File: src/rtl/definitions_pkg.sv
// Shared definitions for the instruction-memory loader/controller: sizing constants and
// the controller state encoding.
package definitions_pkg;

    localparam int unsigned IMEM_AW    = 10;
    localparam int unsigned IMEM_DEPTH = 1 << IMEM_AW;

    typedef enum logic [2:0] {
        IDLE  = 3'd0,
        LOAD  = 3'd1,
        DRAIN = 3'd2,
        RUN   = 3'd3,
        HALT  = 3'd4
    } ctrl_state_e;

    // States in which the core pipeline is held in reset.
    function automatic logic core_held(ctrl_state_e s);
        return (s == IDLE) || (s == LOAD) || (s == DRAIN);
    endfunction

endpackage

File: src/rtl/imem_loader_ctrl.sv
// Owns the imem port and core run/reset: streams a program image into imem from address 0,
// then releases the core and forwards fetch reads; handles halt/resume and reload.
module imem_loader_ctrl #(
    parameter int unsigned IMEM_DEPTH = definitions_pkg::IMEM_DEPTH,
    parameter int unsigned IMEM_AW    = definitions_pkg::IMEM_AW
) (
    input  logic               clk,
    input  logic               rst,
    input  logic               ld_start,
    input  logic               ld_valid,
    output logic               ld_ready,
    input  logic [31:0]        ld_data,
    input  logic               ld_last,
    input  logic               fetch_req,
    input  logic [IMEM_AW-1:0] fetch_addr,
    input  logic               halting,
    input  logic               resume,
    output logic               imem_ncs,
    output logic               imem_nwr,
    output logic [IMEM_AW-1:0] imem_addr,
    output logic [31:0]        imem_din,
    output logic               core_rst,
    output logic               core_en,
    output logic               load_err,
    output logic [IMEM_AW:0]   load_cnt,
    output logic [2:0]         state
);
    import definitions_pkg::*;

    localparam logic [IMEM_AW-1:0] LAST_ADDR = IMEM_AW'(IMEM_DEPTH - 1);

    ctrl_state_e        state_q, state_d;
    logic               wr_pend_q;
    logic [IMEM_AW-1:0] wr_addr_q;
    logic [31:0]        wr_data_q;
    logic [IMEM_AW-1:0] wr_ptr_q;
    logic [IMEM_AW:0]   load_cnt_q;
    logic               load_err_q;

    logic               load_clear;
    logic               accept;
    logic               overflow;

    assign accept   = ld_ready & ld_valid;
    // A word at the top address that does not close the image means the image is too big.
    assign overflow = accept & ~ld_last & (wr_ptr_q == LAST_ADDR);

    // ------------------------------------------------------------------ FSM
    always_ff @(posedge clk) begin
        if (rst) begin
            state_q <= IDLE;
        end else begin
            state_q <= state_d;
        end
    end

    always_comb begin
        state_d    = state_q;
        load_clear = 1'b0;
        ld_ready   = 1'b0;
        core_rst   = core_held(state_q);
        core_en    = 1'b0;
        case (state_q)
            IDLE: begin
                if (ld_start) begin
                    state_d    = LOAD;
                    load_clear = 1'b1;
                end
            end
            LOAD: begin
                ld_ready = 1'b1;
                if (ld_valid) begin
                    if (ld_last) begin
                        state_d = DRAIN;
                    end else if (wr_ptr_q == LAST_ADDR) begin
                        state_d = IDLE;
                    end
                end
            end
            DRAIN: begin
                state_d = RUN;
            end
            RUN: begin
                core_en = 1'b1;
                if (ld_start) begin
                    state_d    = LOAD;
                    load_clear = 1'b1;
                end else if (halting) begin
                    state_d = HALT;
                end
            end
            HALT: begin
                if (ld_start) begin
                    state_d    = LOAD;
                    load_clear = 1'b1;
                end else if (resume) begin
                    state_d = RUN;
                end
            end
            default: begin
                state_d = IDLE;
            end
        endcase
    end

    // ------------------------------------------------------------------ write register
    always_ff @(posedge clk) begin
        if (rst) begin
            wr_pend_q  <= 1'b0;
            wr_addr_q  <= '0;
            wr_data_q  <= '0;
            wr_ptr_q   <= '0;
            load_cnt_q <= '0;
            load_err_q <= 1'b0;
        end else begin
            wr_pend_q <= accept;
            if (accept) begin
                wr_addr_q  <= wr_ptr_q;
                wr_data_q  <= ld_data;
                wr_ptr_q   <= wr_ptr_q + 1'b1;
                load_cnt_q <= load_cnt_q + 1'b1;
            end
            if (overflow) begin
                load_err_q <= 1'b1;
            end
            if (load_clear) begin
                wr_ptr_q   <= '0;
                load_cnt_q <= '0;
                load_err_q <= 1'b0;
            end
        end
    end

    // ------------------------------------------------------------------ imem port mux
    always_comb begin
        imem_ncs  = 1'b1;
        imem_nwr  = 1'b1;
        imem_addr = '0;
        imem_din  = '0;
        if (wr_pend_q) begin
            imem_ncs  = 1'b0;
            imem_nwr  = 1'b0;
            imem_addr = wr_addr_q;
            imem_din  = wr_data_q;
        end else if ((state_q == RUN) && fetch_req) begin
            imem_ncs  = 1'b0;
            imem_addr = fetch_addr;
        end
    end

    assign load_err = load_err_q;
    assign load_cnt = load_cnt_q;
    assign state    = state_q;

    // DRAIN guarantees the last write retires before fetches can start.
    a_no_write_in_run: assert property (@(posedge clk) disable iff (rst)
        !(wr_pend_q && (state_q == RUN)));

endmodule

File: config.mk
export PLATFORM = asap7
export DESIGN_NAME = imem_loader_ctrl
export DESIGN_NICKNAME = d
export VERILOG_FILES = /design/src/rtl/definitions_pkg.sv /design/src/rtl/imem_loader_ctrl.sv
export SDC_FILE = /design/constraint.sdc
export NUM_CORES = 1
export LEC_CHECK = 0
export BUFFER_PORTS_ARGS = -buffer_cell BUFx3_ASAP7_75t_R
export CAP_MARGIN = 5
export CELL_PAD_IN_SITES_DETAIL_PLACEMENT = 0
export CELL_PAD_IN_SITES_GLOBAL_PLACEMENT = 2
export CORE_MARGIN = 2
export CORE_UTILIZATION = 29
export CORNER = TC
export CTS_CLUSTER_SIZE = 20
export DETAILED_ROUTE_END_ITERATION = 10
export HOLD_SLACK_MARGIN = 3.0
export PLACE_DENSITY = 0.81
export SETUP_SLACK_MARGIN = 50.0
export SYNTH_ARGS = -nofsm -noshare
export SYNTH_HDL_FRONTEND = slang
export SYNTH_SLANG_ARGS = --single-unit
File: constraint.sdc
# times in ps, capacitances in fF
create_clock -name clk -period 253 [get_ports clk]
set_input_delay 25.3 -clock clk [delete_from_list [all_inputs] [get_ports clk]]
set_output_delay 25.3 -clock clk [all_outputs]
set_load 1 [all_outputs]
==> reports/qor.csv, run 1 <==
stage;metric;value;unit
run_status;outcome;finished with violations;
run_status;violated checks;setup timing;
worst_setup_path;r2r startpoint;state[2];
sta;max frequency;3.221;GHz
drt;DR DRC count;0;
floorplan;row cnt;46;
synthesis;post-synthesis sequential area ratio;0.4262;
floorplan;Initial Util;0.2977;
drt;routed vias;4048;
grt;GR Util M2;0.1246;
drt;Avg WL per Cell;1.913;um
sta;final hold viol count;0;
pwr;leakage;92.32;nW
sta;crit share post-route;1.227;
finish;leading cell type in the layout, fill and taps excluded;BUFx3;
clock_tree;clk sink count;68;
floorplan;Die Span X;16.67;um
drt;WL M2;542;um
drt;final wirelength;1305;um
synthesis;Yosys reg bits;68;
synthesis;Synth top area share;0.4262;
worst_hold_path;Hold/Removal Path Class;in -> reg;
placement;DP HPWL;913.2;um
worst_setup_path;Worst Setup Start Kind;register;
grt;via count of the first global-routing pass;3898;
drt;remaining antenna violation count;0;
grt;grt total ovfl;0;
grt;M4 Use GR;0.03146;
sta;max_slew headroom;0.6693;
sta;final setup fails;82;
worst_hold_path;Min-Delay Endpoint;wr_data_q[22];
drt;Vias/cell;5.935;
worst_setup_path;reg-to-reg slack, setup;-39;ps
synthesis;Net Count, Synth;409;
finish;Antenna diodes;0;
synthesis;Netlist Area Pre-Place;46.53;um^2
placement;placed cell areas;62.02;um^2
worst_setup_path;CP max FO;4;
grt;gr usage total;0.05646;
pwr;worst vdd ir;4047;uV
drt;WL M3;582;um
worst_setup_path;Crit Reg-Reg Endpoint;state[1];
synthesis;Cell variety after synth;29;
floorplan;Std-Cell Core Area;156.3;um^2
finish;layout cell share with drive strength beyond 1;0.6424;
worst_setup_path;worst path arrival time;285;ps
placement;Placer Congestion;0.5433;
finish;most frequent cells in the layout;142 x BUFx3, 67 x DFFHQNx1, 50 x BUFx2, 43 x NOR2x1, 43 x OA211x2;
worst_setup_path;WP data required;228;ps
worst_setup_path;Worst path slowest cell;DFFHQNx1;
grt;Global Route M3 Usage;0.1050;
worst_hold_path;Hold Startpoint;ld_data[22];
finish;Layout Nets;636;
worst_setup_path;Setup crit end kind;output pin;
sta;Layout Skew;4.153;ps
worst_setup_path;Worst R2R Path Depth;14;
finish;final core utilization;0.4913;
floorplan;Die Height;16.67;um
sta;fin crit period;310.5;ps
clock_tree;CTS Buffer Depth;2;
sta;setup TNS;-1315;ps
clock_tree;CTS tree;built;
worst_setup_path;crit path cell chain;BUFx3 -> INVx3 -> OR3x1 -> INVx2 -> AND3x4 -> BUFx6f -> AO21x1 -> BUFx3;
job;max cap viols;0;
clock_tree;CTS Buf Count;9;
clock_tree;H-tree depth;3;
synthesis;Area contributors post-synth;DFFHQNx1 43%, OA211x2 11%, NAND2x1 10%;
worst_setup_path;crit-path max cell delay;57;ps
synthesis;mean post-synth cell area;0.1296;um^2
floorplan;num ports;112;
sta;unrepaired setup endpoints after global routing;yes;
drt;drt first pass iters;3;
floorplan;Die ar.;277.8;um^2
grt;global-route wire length before repair;2042;um
grt;pin count of the biggest net entering global routing;46;
worst_setup_path;CP most frequent cell;BUFx3;
worst_setup_path;Worst Setup Path Type;reg -> out;
synthesis;Yosys Warn Count;1;
synthesis;post-synthesis cell count;359;
placement;Port Buf Inserts;111;
drt;drt initial violations;79;
finish;post-route cell area;76.78;um^2
grt;Most Crowded Layer GR;M2;
pwr;power per cell area;13010;nW/um^2
clock_tree;clk slew on worst S/H paths;23;ps
synthesis;Synth area leader;DFFHQNx1;
finish;area grow syn2layout;65.03;%
drt;M4 WL post-DR;131;um
sta;max-slew violation total from the final report;0;
worst_hold_path;Hold Crit Depth;3;
sta;final worst slack;-57.46;ps
finish;Fillers;746;
clock_tree;Root Buffer;BUFx4;
sta;actual slew at the worst max-slew pin;105.8;ps
clock_tree;worst skew pair latency;64;ps
[worst max path at each step]
stage	from	endpoint	slack [ps]	cells past startpoint
finish	state[2]	imem_addr[0]	-57	8
global route	state[2]	imem_addr[5]	-66	8
CTS	state[2]	imem_addr[3]	-56	8
detailed placement	state[2]	imem_addr[3]	-12	8
global placement	state[2]	imem_addr[7]	-10	8
floorplan	wr_ptr_q[2]	wr_ptr_q[7]	-4	5
[through the flow]
stage | power (mW) | hold WS, ps | cells | setup slack, ps
final | 0.9986 | 6.834 | 682 | -57.46
after global routing | 1.032 | 3.076 | 682 | -66.34
after CTS | 0.9797 | 3.393 | 656 | -55.78
after detailed placement | 0.6566 | 37.34 | 575 | -11.75
after global placement | 0.6547 | 37.31 | 575 | -9.892
after floorplan | 0.6148 | 20.99 | 359 | -3.568
[flip-flops by register name (all words and copies together) (netlist names)]
name and flops:
wr_data_q 32, wr_addr_q 10, load_cnt 11, wr_ptr_q 10, state 3, load_err 1, wr_pend_q 1
[where the power goes]
part           switching (mW)  internal, mW
clock                   0.116         0.115
sequential             0.0343         0.372
combinational           0.141         0.219
total                   0.292         0.707
[routing by layer]
metal | up-vias | part of all wire
M4 | 60 | 0.10
M2 | 2104 | 0.42
M6 | 0 | 0
M7 | - | 0
M1 | 1652 | -
M3 | 232 | 0.45
M5 | 0 | 0.037
[worst max-delay path: cells and delay by family, from the launching register on]
kind                   cells  cell delay [ps]
AND/OR/NAND/NOR            2               65
buffers and inverters      5               79
AO/OA/AOI/OAI              1               18
flip-flops                 1               57
[synthesized netlist by cell type]
cell,number
AND3x1,15
INVx2,2
NAND2x1,53
AOI211x1,1
NOR2x1,44
AND4x1,2
INVx1,30
OR5x1,4
OA221x2,1
OR3x1,12
AND2x2,6
AND3x2,1
OR2x2,6
XNOR2x1,1
BUFx2,21
OA33x2,1
OAI21x1,4
DFFHQNx1,68
NAND2x2,1
OR4x1,6
BUFx3,2
XOR2x2,2
AND2x4,2
OA21x2,7
BUFx6f,3
AO21x1,16
OA211x2,43
AOI21x1,1
XNOR2x2,4
[area by class of cell]
class	instances	area [um^2]	share of cell area
Multi-Input combinational cell	233	25.65	0.3340
Timing Repair Buffer	242	25.25	0.3289
Sequential cell	68	19.84	0.2585
Tap cell	92	2.683	0.03494
Inverter	32	1.618	0.02108
Clock buffer	13	1.560	0.02032
Clock inverter	2	0.1750	0.002279
[kinds of logic (layout without fill, tap and decap cells)]
group | Yosys count | after routing | synth area share
AOI/OAI and AO/OA | 74 | 74 | 0.1777
DFF | 68 | 68 | 0.4262
and+or+nand+nor | 152 | 152 | 0.2949
buffers and inverters | 58 | 289 | 0.07678
xor gates and xnor gates | 7 | 7 | 0.02444
[timing repair]
action,4_1_cts,5_1_grt
cloned,10,0
setup endpoints to repair,118,121
hold buffers,35,15
endpoints found under the hold margin,35,15
setup buffers,21,11
pin swaps,28,15
gates resized for setup,92,27
No activity file was read; power rests on OpenSTA's default activity.
==> inputs of run 2 (changes only) <==
--- a/config.mk
+++ b/config.mk
@@ -5,17 +5,18 @@
 export SDC_FILE = /design/constraint.sdc
 export NUM_CORES = 1
 export LEC_CHECK = 0
-export BUFFER_PORTS_ARGS = -buffer_cell BUFx3_ASAP7_75t_R
+export ABC_AREA = 1
 export CAP_MARGIN = 5
 export CELL_PAD_IN_SITES_DETAIL_PLACEMENT = 0
 export CELL_PAD_IN_SITES_GLOBAL_PLACEMENT = 2
 export CORE_MARGIN = 2
-export CORE_UTILIZATION = 29
+export CORE_UTILIZATION = 30
 export CORNER = TC
 export CTS_CLUSTER_SIZE = 20
 export DETAILED_ROUTE_END_ITERATION = 10
+export DONT_BUFFER_PORTS = 1
 export HOLD_SLACK_MARGIN = 3.0
-export PLACE_DENSITY = 0.81
+export PLACE_DENSITY = 0.72
 export SETUP_SLACK_MARGIN = 50.0
 export SYNTH_ARGS = -nofsm -noshare
 export SYNTH_HDL_FRONTEND = slang
==> reports/qor.csv, run 2 <==
stage;metric;value;unit
run_status;outcome;finished with violations;
run_status;violated checks;setup timing;
sta;final hold viol count;0;
finish;leading cell type in the layout, fill and taps excluded;BUFx2;
job;max cap viols;0;
finish;Layout Nets;586;
clock_tree;clk sink count;68;
worst_setup_path;WP data required;228;ps
synthesis;Yosys reg bits;68;
grt;grt total ovfl;0;
pwr;leakage;80.83;nW
placement;pre-CTS setup slack;0.1594;ps
synthesis;post-synthesis cell count;390;
worst_setup_path;Worst Setup Path Type;reg -> out;
worst_setup_path;CP max FO;6;
finish;Storage cell area;19.87;um^2
synthesis;fraction of registers with async set/reset;0;
synthesis;Net Count, Synth;440;
pwr;power per cell area;11380;nW/um^2
synthesis;commonest cells in the netlist;68 x DFFHQNx1, 61 x NAND2x1, 54 x NOR2x1, 38 x INVx1, 32 x OA211x2;
sta;actual slew at the worst max-slew pin;114.0;ps
drt;final wirelength;1371;um
synthesis;most frequent cell after synthesis;DFFHQNx1;
synthesis;Synth top area share;0.3936;
synthesis;Area contributors post-synth;DFFHQNx1 39%, NAND2x1 11%, NOR2x1 9.4%;
grt;gr usage total;0.05575;
clock_tree;CTS Buffer Depth;2;
sta;final worst slack;-34.79;ps
worst_setup_path;Setup crit end kind;output pin;
drt;Avg WL per Cell;2.159;um
clock_tree;H-tree depth;3;
finish;Antenna diodes;0;
worst_setup_path;reg-to-reg slack, setup;-23;ps
synthesis;Yosys Warn Count;1;
drt;drt initial violations;60;
worst_setup_path;r2r startpoint;state[1];
pwr;worst vdd ir;3430;uV
floorplan;row cnt;47;
floorplan;Die Span X;16.96;um
sta;setup TNS;-1382;ps
floorplan;Initial Util;0.3076;
worst_setup_path;CP most frequent cell;BUFx6f;
placement;Placer Congestion;0.5279;
finish;max FFs per register;32;
floorplan;Die ar.;287.6;um^2
grt;pin count of the biggest net entering global routing;41;
finish;most frequent cells in the layout;80 x BUFx2, 65 x DFFHQNx1, 38 x BUFx6f, 36 x INVx1, 35 x NAND2x1;
floorplan;num ports;112;
worst_hold_path;Hold Crit Depth;6;
sta;max frequency;3.475;GHz
clock_tree;CTS tree;built;
worst_hold_path;Min-Delay Endpoint;state[2];
drt;drt first pass iters;4;
clock_tree;worst skew pair latency;64;ps
synthesis;Cell variety after synth;32;
finish;area used by multi-input combinational logic;29.42;um^2
placement;Port Buf Inserts;0;
worst_setup_path;Worst R2R Path Depth;10;
sta;fin crit period;287.8;ps
finish;area grow syn2layout;48.36;%
grt;via count of the first global-routing pass;3646;
worst_setup_path;crit path cell chain;INVx5 -> BUFx6f -> AND3x4 -> BUFx6f -> AND3x1 -> AO21x1;
sta;max-slew violation total from the final report;0;
floorplan;Std-Cell Core Area;163.8;um^2
worst_setup_path;Worst path slowest cell;DFFHQNx2;
clock_tree;CTS Buf Count;9;
sta;Layout Skew;4.419;ps
finish;Fillers;732;
drt;Vias/cell;6.153;
synthesis;post-synthesis sequential area ratio;0.3936;
synthesis;Netlist Area Pre-Place;50.37;um^2
drt;DR DRC count;0;
synthesis;mean post-synth cell area;0.1292;um^2
sta;max_slew headroom;0.6438;
placement;DP HPWL;896.9;um
worst_setup_path;crit-path max cell delay;72;ps
drt;remaining antenna violation count;0;
sta;crit share post-route;1.138;
synthesis;Synth area leader;DFFHQNx1;
grt;global-route wire length before repair;1988;um
clock_tree;Root Buffer;BUFx4;
finish;layout cell share with drive strength beyond 1;0.5656;
sta;unrepaired setup endpoints after global routing;yes;
worst_setup_path;Worst Setup Start Kind;register;
drt;routed vias;3907;
worst_setup_path;worst path arrival time;262;ps
clock_tree;clk slew on worst S/H paths;24;ps
floorplan;Die Height;16.96;um
worst_hold_path;Hold Startpoint;ld_valid;
sta;final setup fails;78;
worst_setup_path;Crit Reg-Reg Endpoint;load_cnt[9];
worst_hold_path;Hold/Removal Path Class;in -> reg;
synthesis;Main synth FF type;DFFHQNx1;
finish;Biggest register;wr_data_q;
-- run 2: cell count changes after synthesis, sizes merged, moves of 4 or more --
cell   previous run  this run
AOI21             1        14
AND2              8         4
NAND2            54        63
INV              32        43
AND3             16        26
XNOR2             5         0
NOR2             44        56
OR3              12         1
OA211            43        32
OA21              7        16
NAND3             0         7
-- run 2: through the flow --
stage          hold WS, ps  power (mW)    util  std cells  area, um^2
2_1_floorplan        40.86      0.4640       -        390       52.44
3_3_place_gp         19.58      0.4694  0.3398        492       55.65
3_5_place_dp         19.71      0.4702  0.3398        492       55.65
4_1_cts              4.486      0.8331  0.4301        614       70.44
5_1_grt              3.052      0.8735  0.4563        635       74.74
6_report             5.632      0.8506  0.4563        635       74.74
-- run 2: logic make-up after synthesis --
group / after synthesis / share of synthesized area
flops: 68 / 0.3936
compound gates: 89 / 0.1928
buf+inv: 67 / 0.08828
xor+xnor: 1 / 0.003184
simple gates: 165 / 0.3221
-- run 2: cell type report --
type / count / area share
clock buffers: 16 / 0.03297
multi-input cells: 255 / 0.3937
flip-flops and latches: 68 / 0.2659
well taps: 94 / 0.03668
inverters: 43 / 0.03024
repair buffers: 159 / 0.2405
-- run 2: repair_timing --
action	CTS	global route
hold buffers	73	4
endpoints found under the hold margin	40	4
cloned	6	7
gates resized for setup	74	45
pin swaps	24	21
setup buffers	27	10
endpoints found under the setup margin	116	117
-- run 2: worst max path at each step --
| stage | startpoint | to | slack, ps | depth (start not counted) |
|---|---|---|---|---|
| after floorplan | state[2] | wr_ptr_q[5] | 2 | 7 |
| after global placement | state[1] | wr_data_q[21] | 3 | 5 |
| after detailed placement | state[1] | wr_data_q[22] | 0.2 | 5 |
| after CTS | state[1] | imem_addr[7] | -35 | 6 |
| after global routing | state[1] | imem_addr[2] | -46 | 6 |
| final | state[1] | imem_addr[2] | -35 | 6 |
-- run 2: per-layer routing --
layer,part of all wire,wire length (um),track usage
M2,0.38,520,0.1176
M4,0.11,145,0.02922
M7,0,0,0
M5,0.052,71,0.02123
M6,0,0,0
M3,0.46,633,0.1052
-- run 2: report_power, final --
group	internal, mW	switching [mW]	leakage [nW]
clock network	0.190	0.120	3.39
registers	0.341	0.0168	15.2
logic	0.107	0.0757	62.2
-- run 2: worst max-delay path: cells and delay by family (launching register included) --
family          cells  cell delay (ps)
compound gates      1               21
buf+inv             3               50
flops               1               71
simple gates        2               53
==> inputs of run 3 (changes only) <==
--- a/config.mk
+++ b/config.mk
@@ -17,6 +17,7 @@
 export DONT_BUFFER_PORTS = 1
 export HOLD_SLACK_MARGIN = 3.0
 export PLACE_DENSITY = 0.72
+export REMOVE_ABC_BUFFERS = 1
 export SETUP_SLACK_MARGIN = 50.0
 export SYNTH_ARGS = -nofsm -noshare
 export SYNTH_HDL_FRONTEND = slang
==> reports/qor.csv, run 3 (same netlist as run 2, synthesis figures left out) <==
stage;metric;value;unit
run_status;outcome;finished with violations;
run_status;violated checks;setup timing;
clock_tree;clk sink count;68;
finish;area used by multi-input combinational logic;30.71;um^2
drt;Vias/cell;6.266;
floorplan;Std-Cell Core Area;163.8;um^2
worst_setup_path;crit path cell chain;INVx5 -> BUFx6f -> AND3x4 -> BUFx6f -> AND3x1 -> AO21x1;
pwr;internal power;0.6175;mW
grt;via count of the first global-routing pass;3771;
finish;layout cell share with drive strength beyond 1;0.6015;
finish;post-route cell area;76.30;um^2
sta;fin crit period;286.4;ps
finish;max FFs per register;32;
pwr;Net Switching;0.2226;mW
floorplan;Die Span X;16.96;um
clock_tree;worst skew pair latency;63;ps
sta;max-slew violation total from the final report;0;
floorplan;num ports;112;
drt;final wirelength;1433;um
pwr;clock share of power;0.346;
sta;max_slew headroom;0.6563;
drt;M4 WL post-DR;158;um
clock_tree;CTS Buffer Depth;2;
worst_setup_path;CP most frequent cell;BUFx6f;
sta;final setup fails;61;
floorplan;Die ar.;287.6;um^2
worst_setup_path;Worst path slowest cell;DFFHQNx1;
pwr;sw frac;0.2649;
finish;Antenna diodes;0;
placement;DP HPWL;914.7;um
pwr;worst vdd ir;4748;uV
sta;unrepaired setup endpoints after global routing;yes;
job;max cap viols;0;
drt;WL M3;661;um
sta;final hold viol count;0;
drt;Avg WL per Cell;2.253;um
finish;Biggest register;wr_data_q;
drt;DR DRC count;0;
worst_setup_path;Worst Setup Path Type;reg -> out;
floorplan;Die Height;16.96;um
drt;drt first pass iters;2;
finish;most frequent cells in the layout;79 x BUFx2, 66 x DFFHQNx1, 37 x INVx1, 37 x NOR2x2, 34 x BUFx6f;
sta;crit share post-route;1.132;
pwr;register share of total power;0.431;
worst_hold_path;Hold/Removal Path Class;in -> reg;
grt;grt total ovfl;0;
worst_setup_path;CP max FO;6;
clock_tree;CTS tree;built;
worst_setup_path;Setup crit end kind;output pin;
pwr;leakage;82.76;nW
grt;gr usage total;0.05912;
placement;Placer Congestion;0.5543;
worst_setup_path;WP data required;228;ps
finish;Layout Nets;587;
drt;remaining antenna violation count;0;
placement;Port Buf Inserts;0;
drt;drt initial violations;44;
finish;area grow syn2layout;51.46;%
sta;max frequency;3.491;GHz
clock_tree;clk slew on worst S/H paths;23;ps
sta;actual slew at the worst max-slew pin;110.0;ps
drt;WL M2;554;um
pwr;power share of the combinational group;0.223;
clock_tree;Root Buffer;BUFx4;
clock_tree;H-tree depth;3;
grt;pin count of the biggest net entering global routing;41;
pwr;total power;0.8401;mW
sta;final worst slack;-33.44;ps
clock_tree;CTS Buf Count;9;
floorplan;row cnt;47;
drt;routed vias;3985;
finish;leading cell type in the layout, fill and taps excluded;BUFx2;
placement;pre-CTS setup slack;2.009;ps
finish;Storage cell area;19.86;um^2
placement;placed cell areas;54.19;um^2
grt;global-route wire length before repair;2109;um
worst_setup_path;Worst Setup Start Kind;register;
sta;Layout Skew;3.904;ps
worst_setup_path;worst path arrival time;261;ps
pwr;power per cell area;11010;nW/um^2
worst_setup_path;crit-path max cell delay;68;ps
floorplan;Initial Util;0.3076;
finish;Fillers;699;
run 3: cell type report:
type                       count  share of cell area
sequential                    68              0.2603
inverter                      43             0.02943
clock inverter                 3            0.003249
multi-input combinational    255              0.4024
timing repair buffer         160              0.2415
tap                           94             0.03593
clock buffer                  13             0.02714
run 3: power by group through the flow:
stage / registers, mW / logic (mW) / clock network, mW
floorplan: 0.370 / 0.0711 / 0
global placement: 0.367 / 0.0940 / 0
detailed placement: 0.367 / 0.0946 / 0
CTS: 0.359 / 0.166 / 0.298
global route: 0.362 / 0.194 / 0.307
finish: 0.362 / 0.187 / 0.291
run 3: metrics by stage:
stage / setup TNS, ps / hold slack [ps] / utilization / std cells
after global placement: 0 / 19.44 / 0.3309 / 492
after detailed placement: 0 / 19.53 / 0.3309 / 492
final: -789.5 / 8.676 / 0.4659 / 636
after CTS: -365.1 / 5.636 / 0.4420 / 619
after global routing: -1363 / 3.487 / 0.4659 / 636
after floorplan: -10194 / 20.01 / - / 366
run 3: worst paths after layout:
check / slack [ps] / startpoint / to / depth (start not counted)
setup / recovery: -33 / state[1] / imem_addr[7] / 6
hold / removal: 9 / ld_valid / state[2] / 6
setup reg to reg: -20 / state[0] / load_cnt[8] / 11
hold reg to reg: 53 / wr_ptr_q[7] / wr_ptr_q[7] / 1
run 3: routing by layer:
metal,vias up,share of wire,track usage
M1,1564,-,-
M3,243,0.46,0.1155
M5,0,0.040,0.01882
M4,52,0.11,0.03032
M6,0,0,0
M2,2126,0.39,0.1238
M7,-,0,0
run 3: what timing repair did:
action	4_1_cts	5_1_grt
setup buffers	24	13
endpoints found under the hold margin	40	4
setup endpoints to repair	114	117
hold buffers	73	4
cloned	14	0
pin swaps	30	27
resized for setup	132	44
run 3: critical path, delay by kind of cell (launching register included):
kind | cells | cell delay [ps]
compound gates | 1 | 21
buf+inv | 3 | 52
flops | 1 | 68
simple gates | 2 | 56
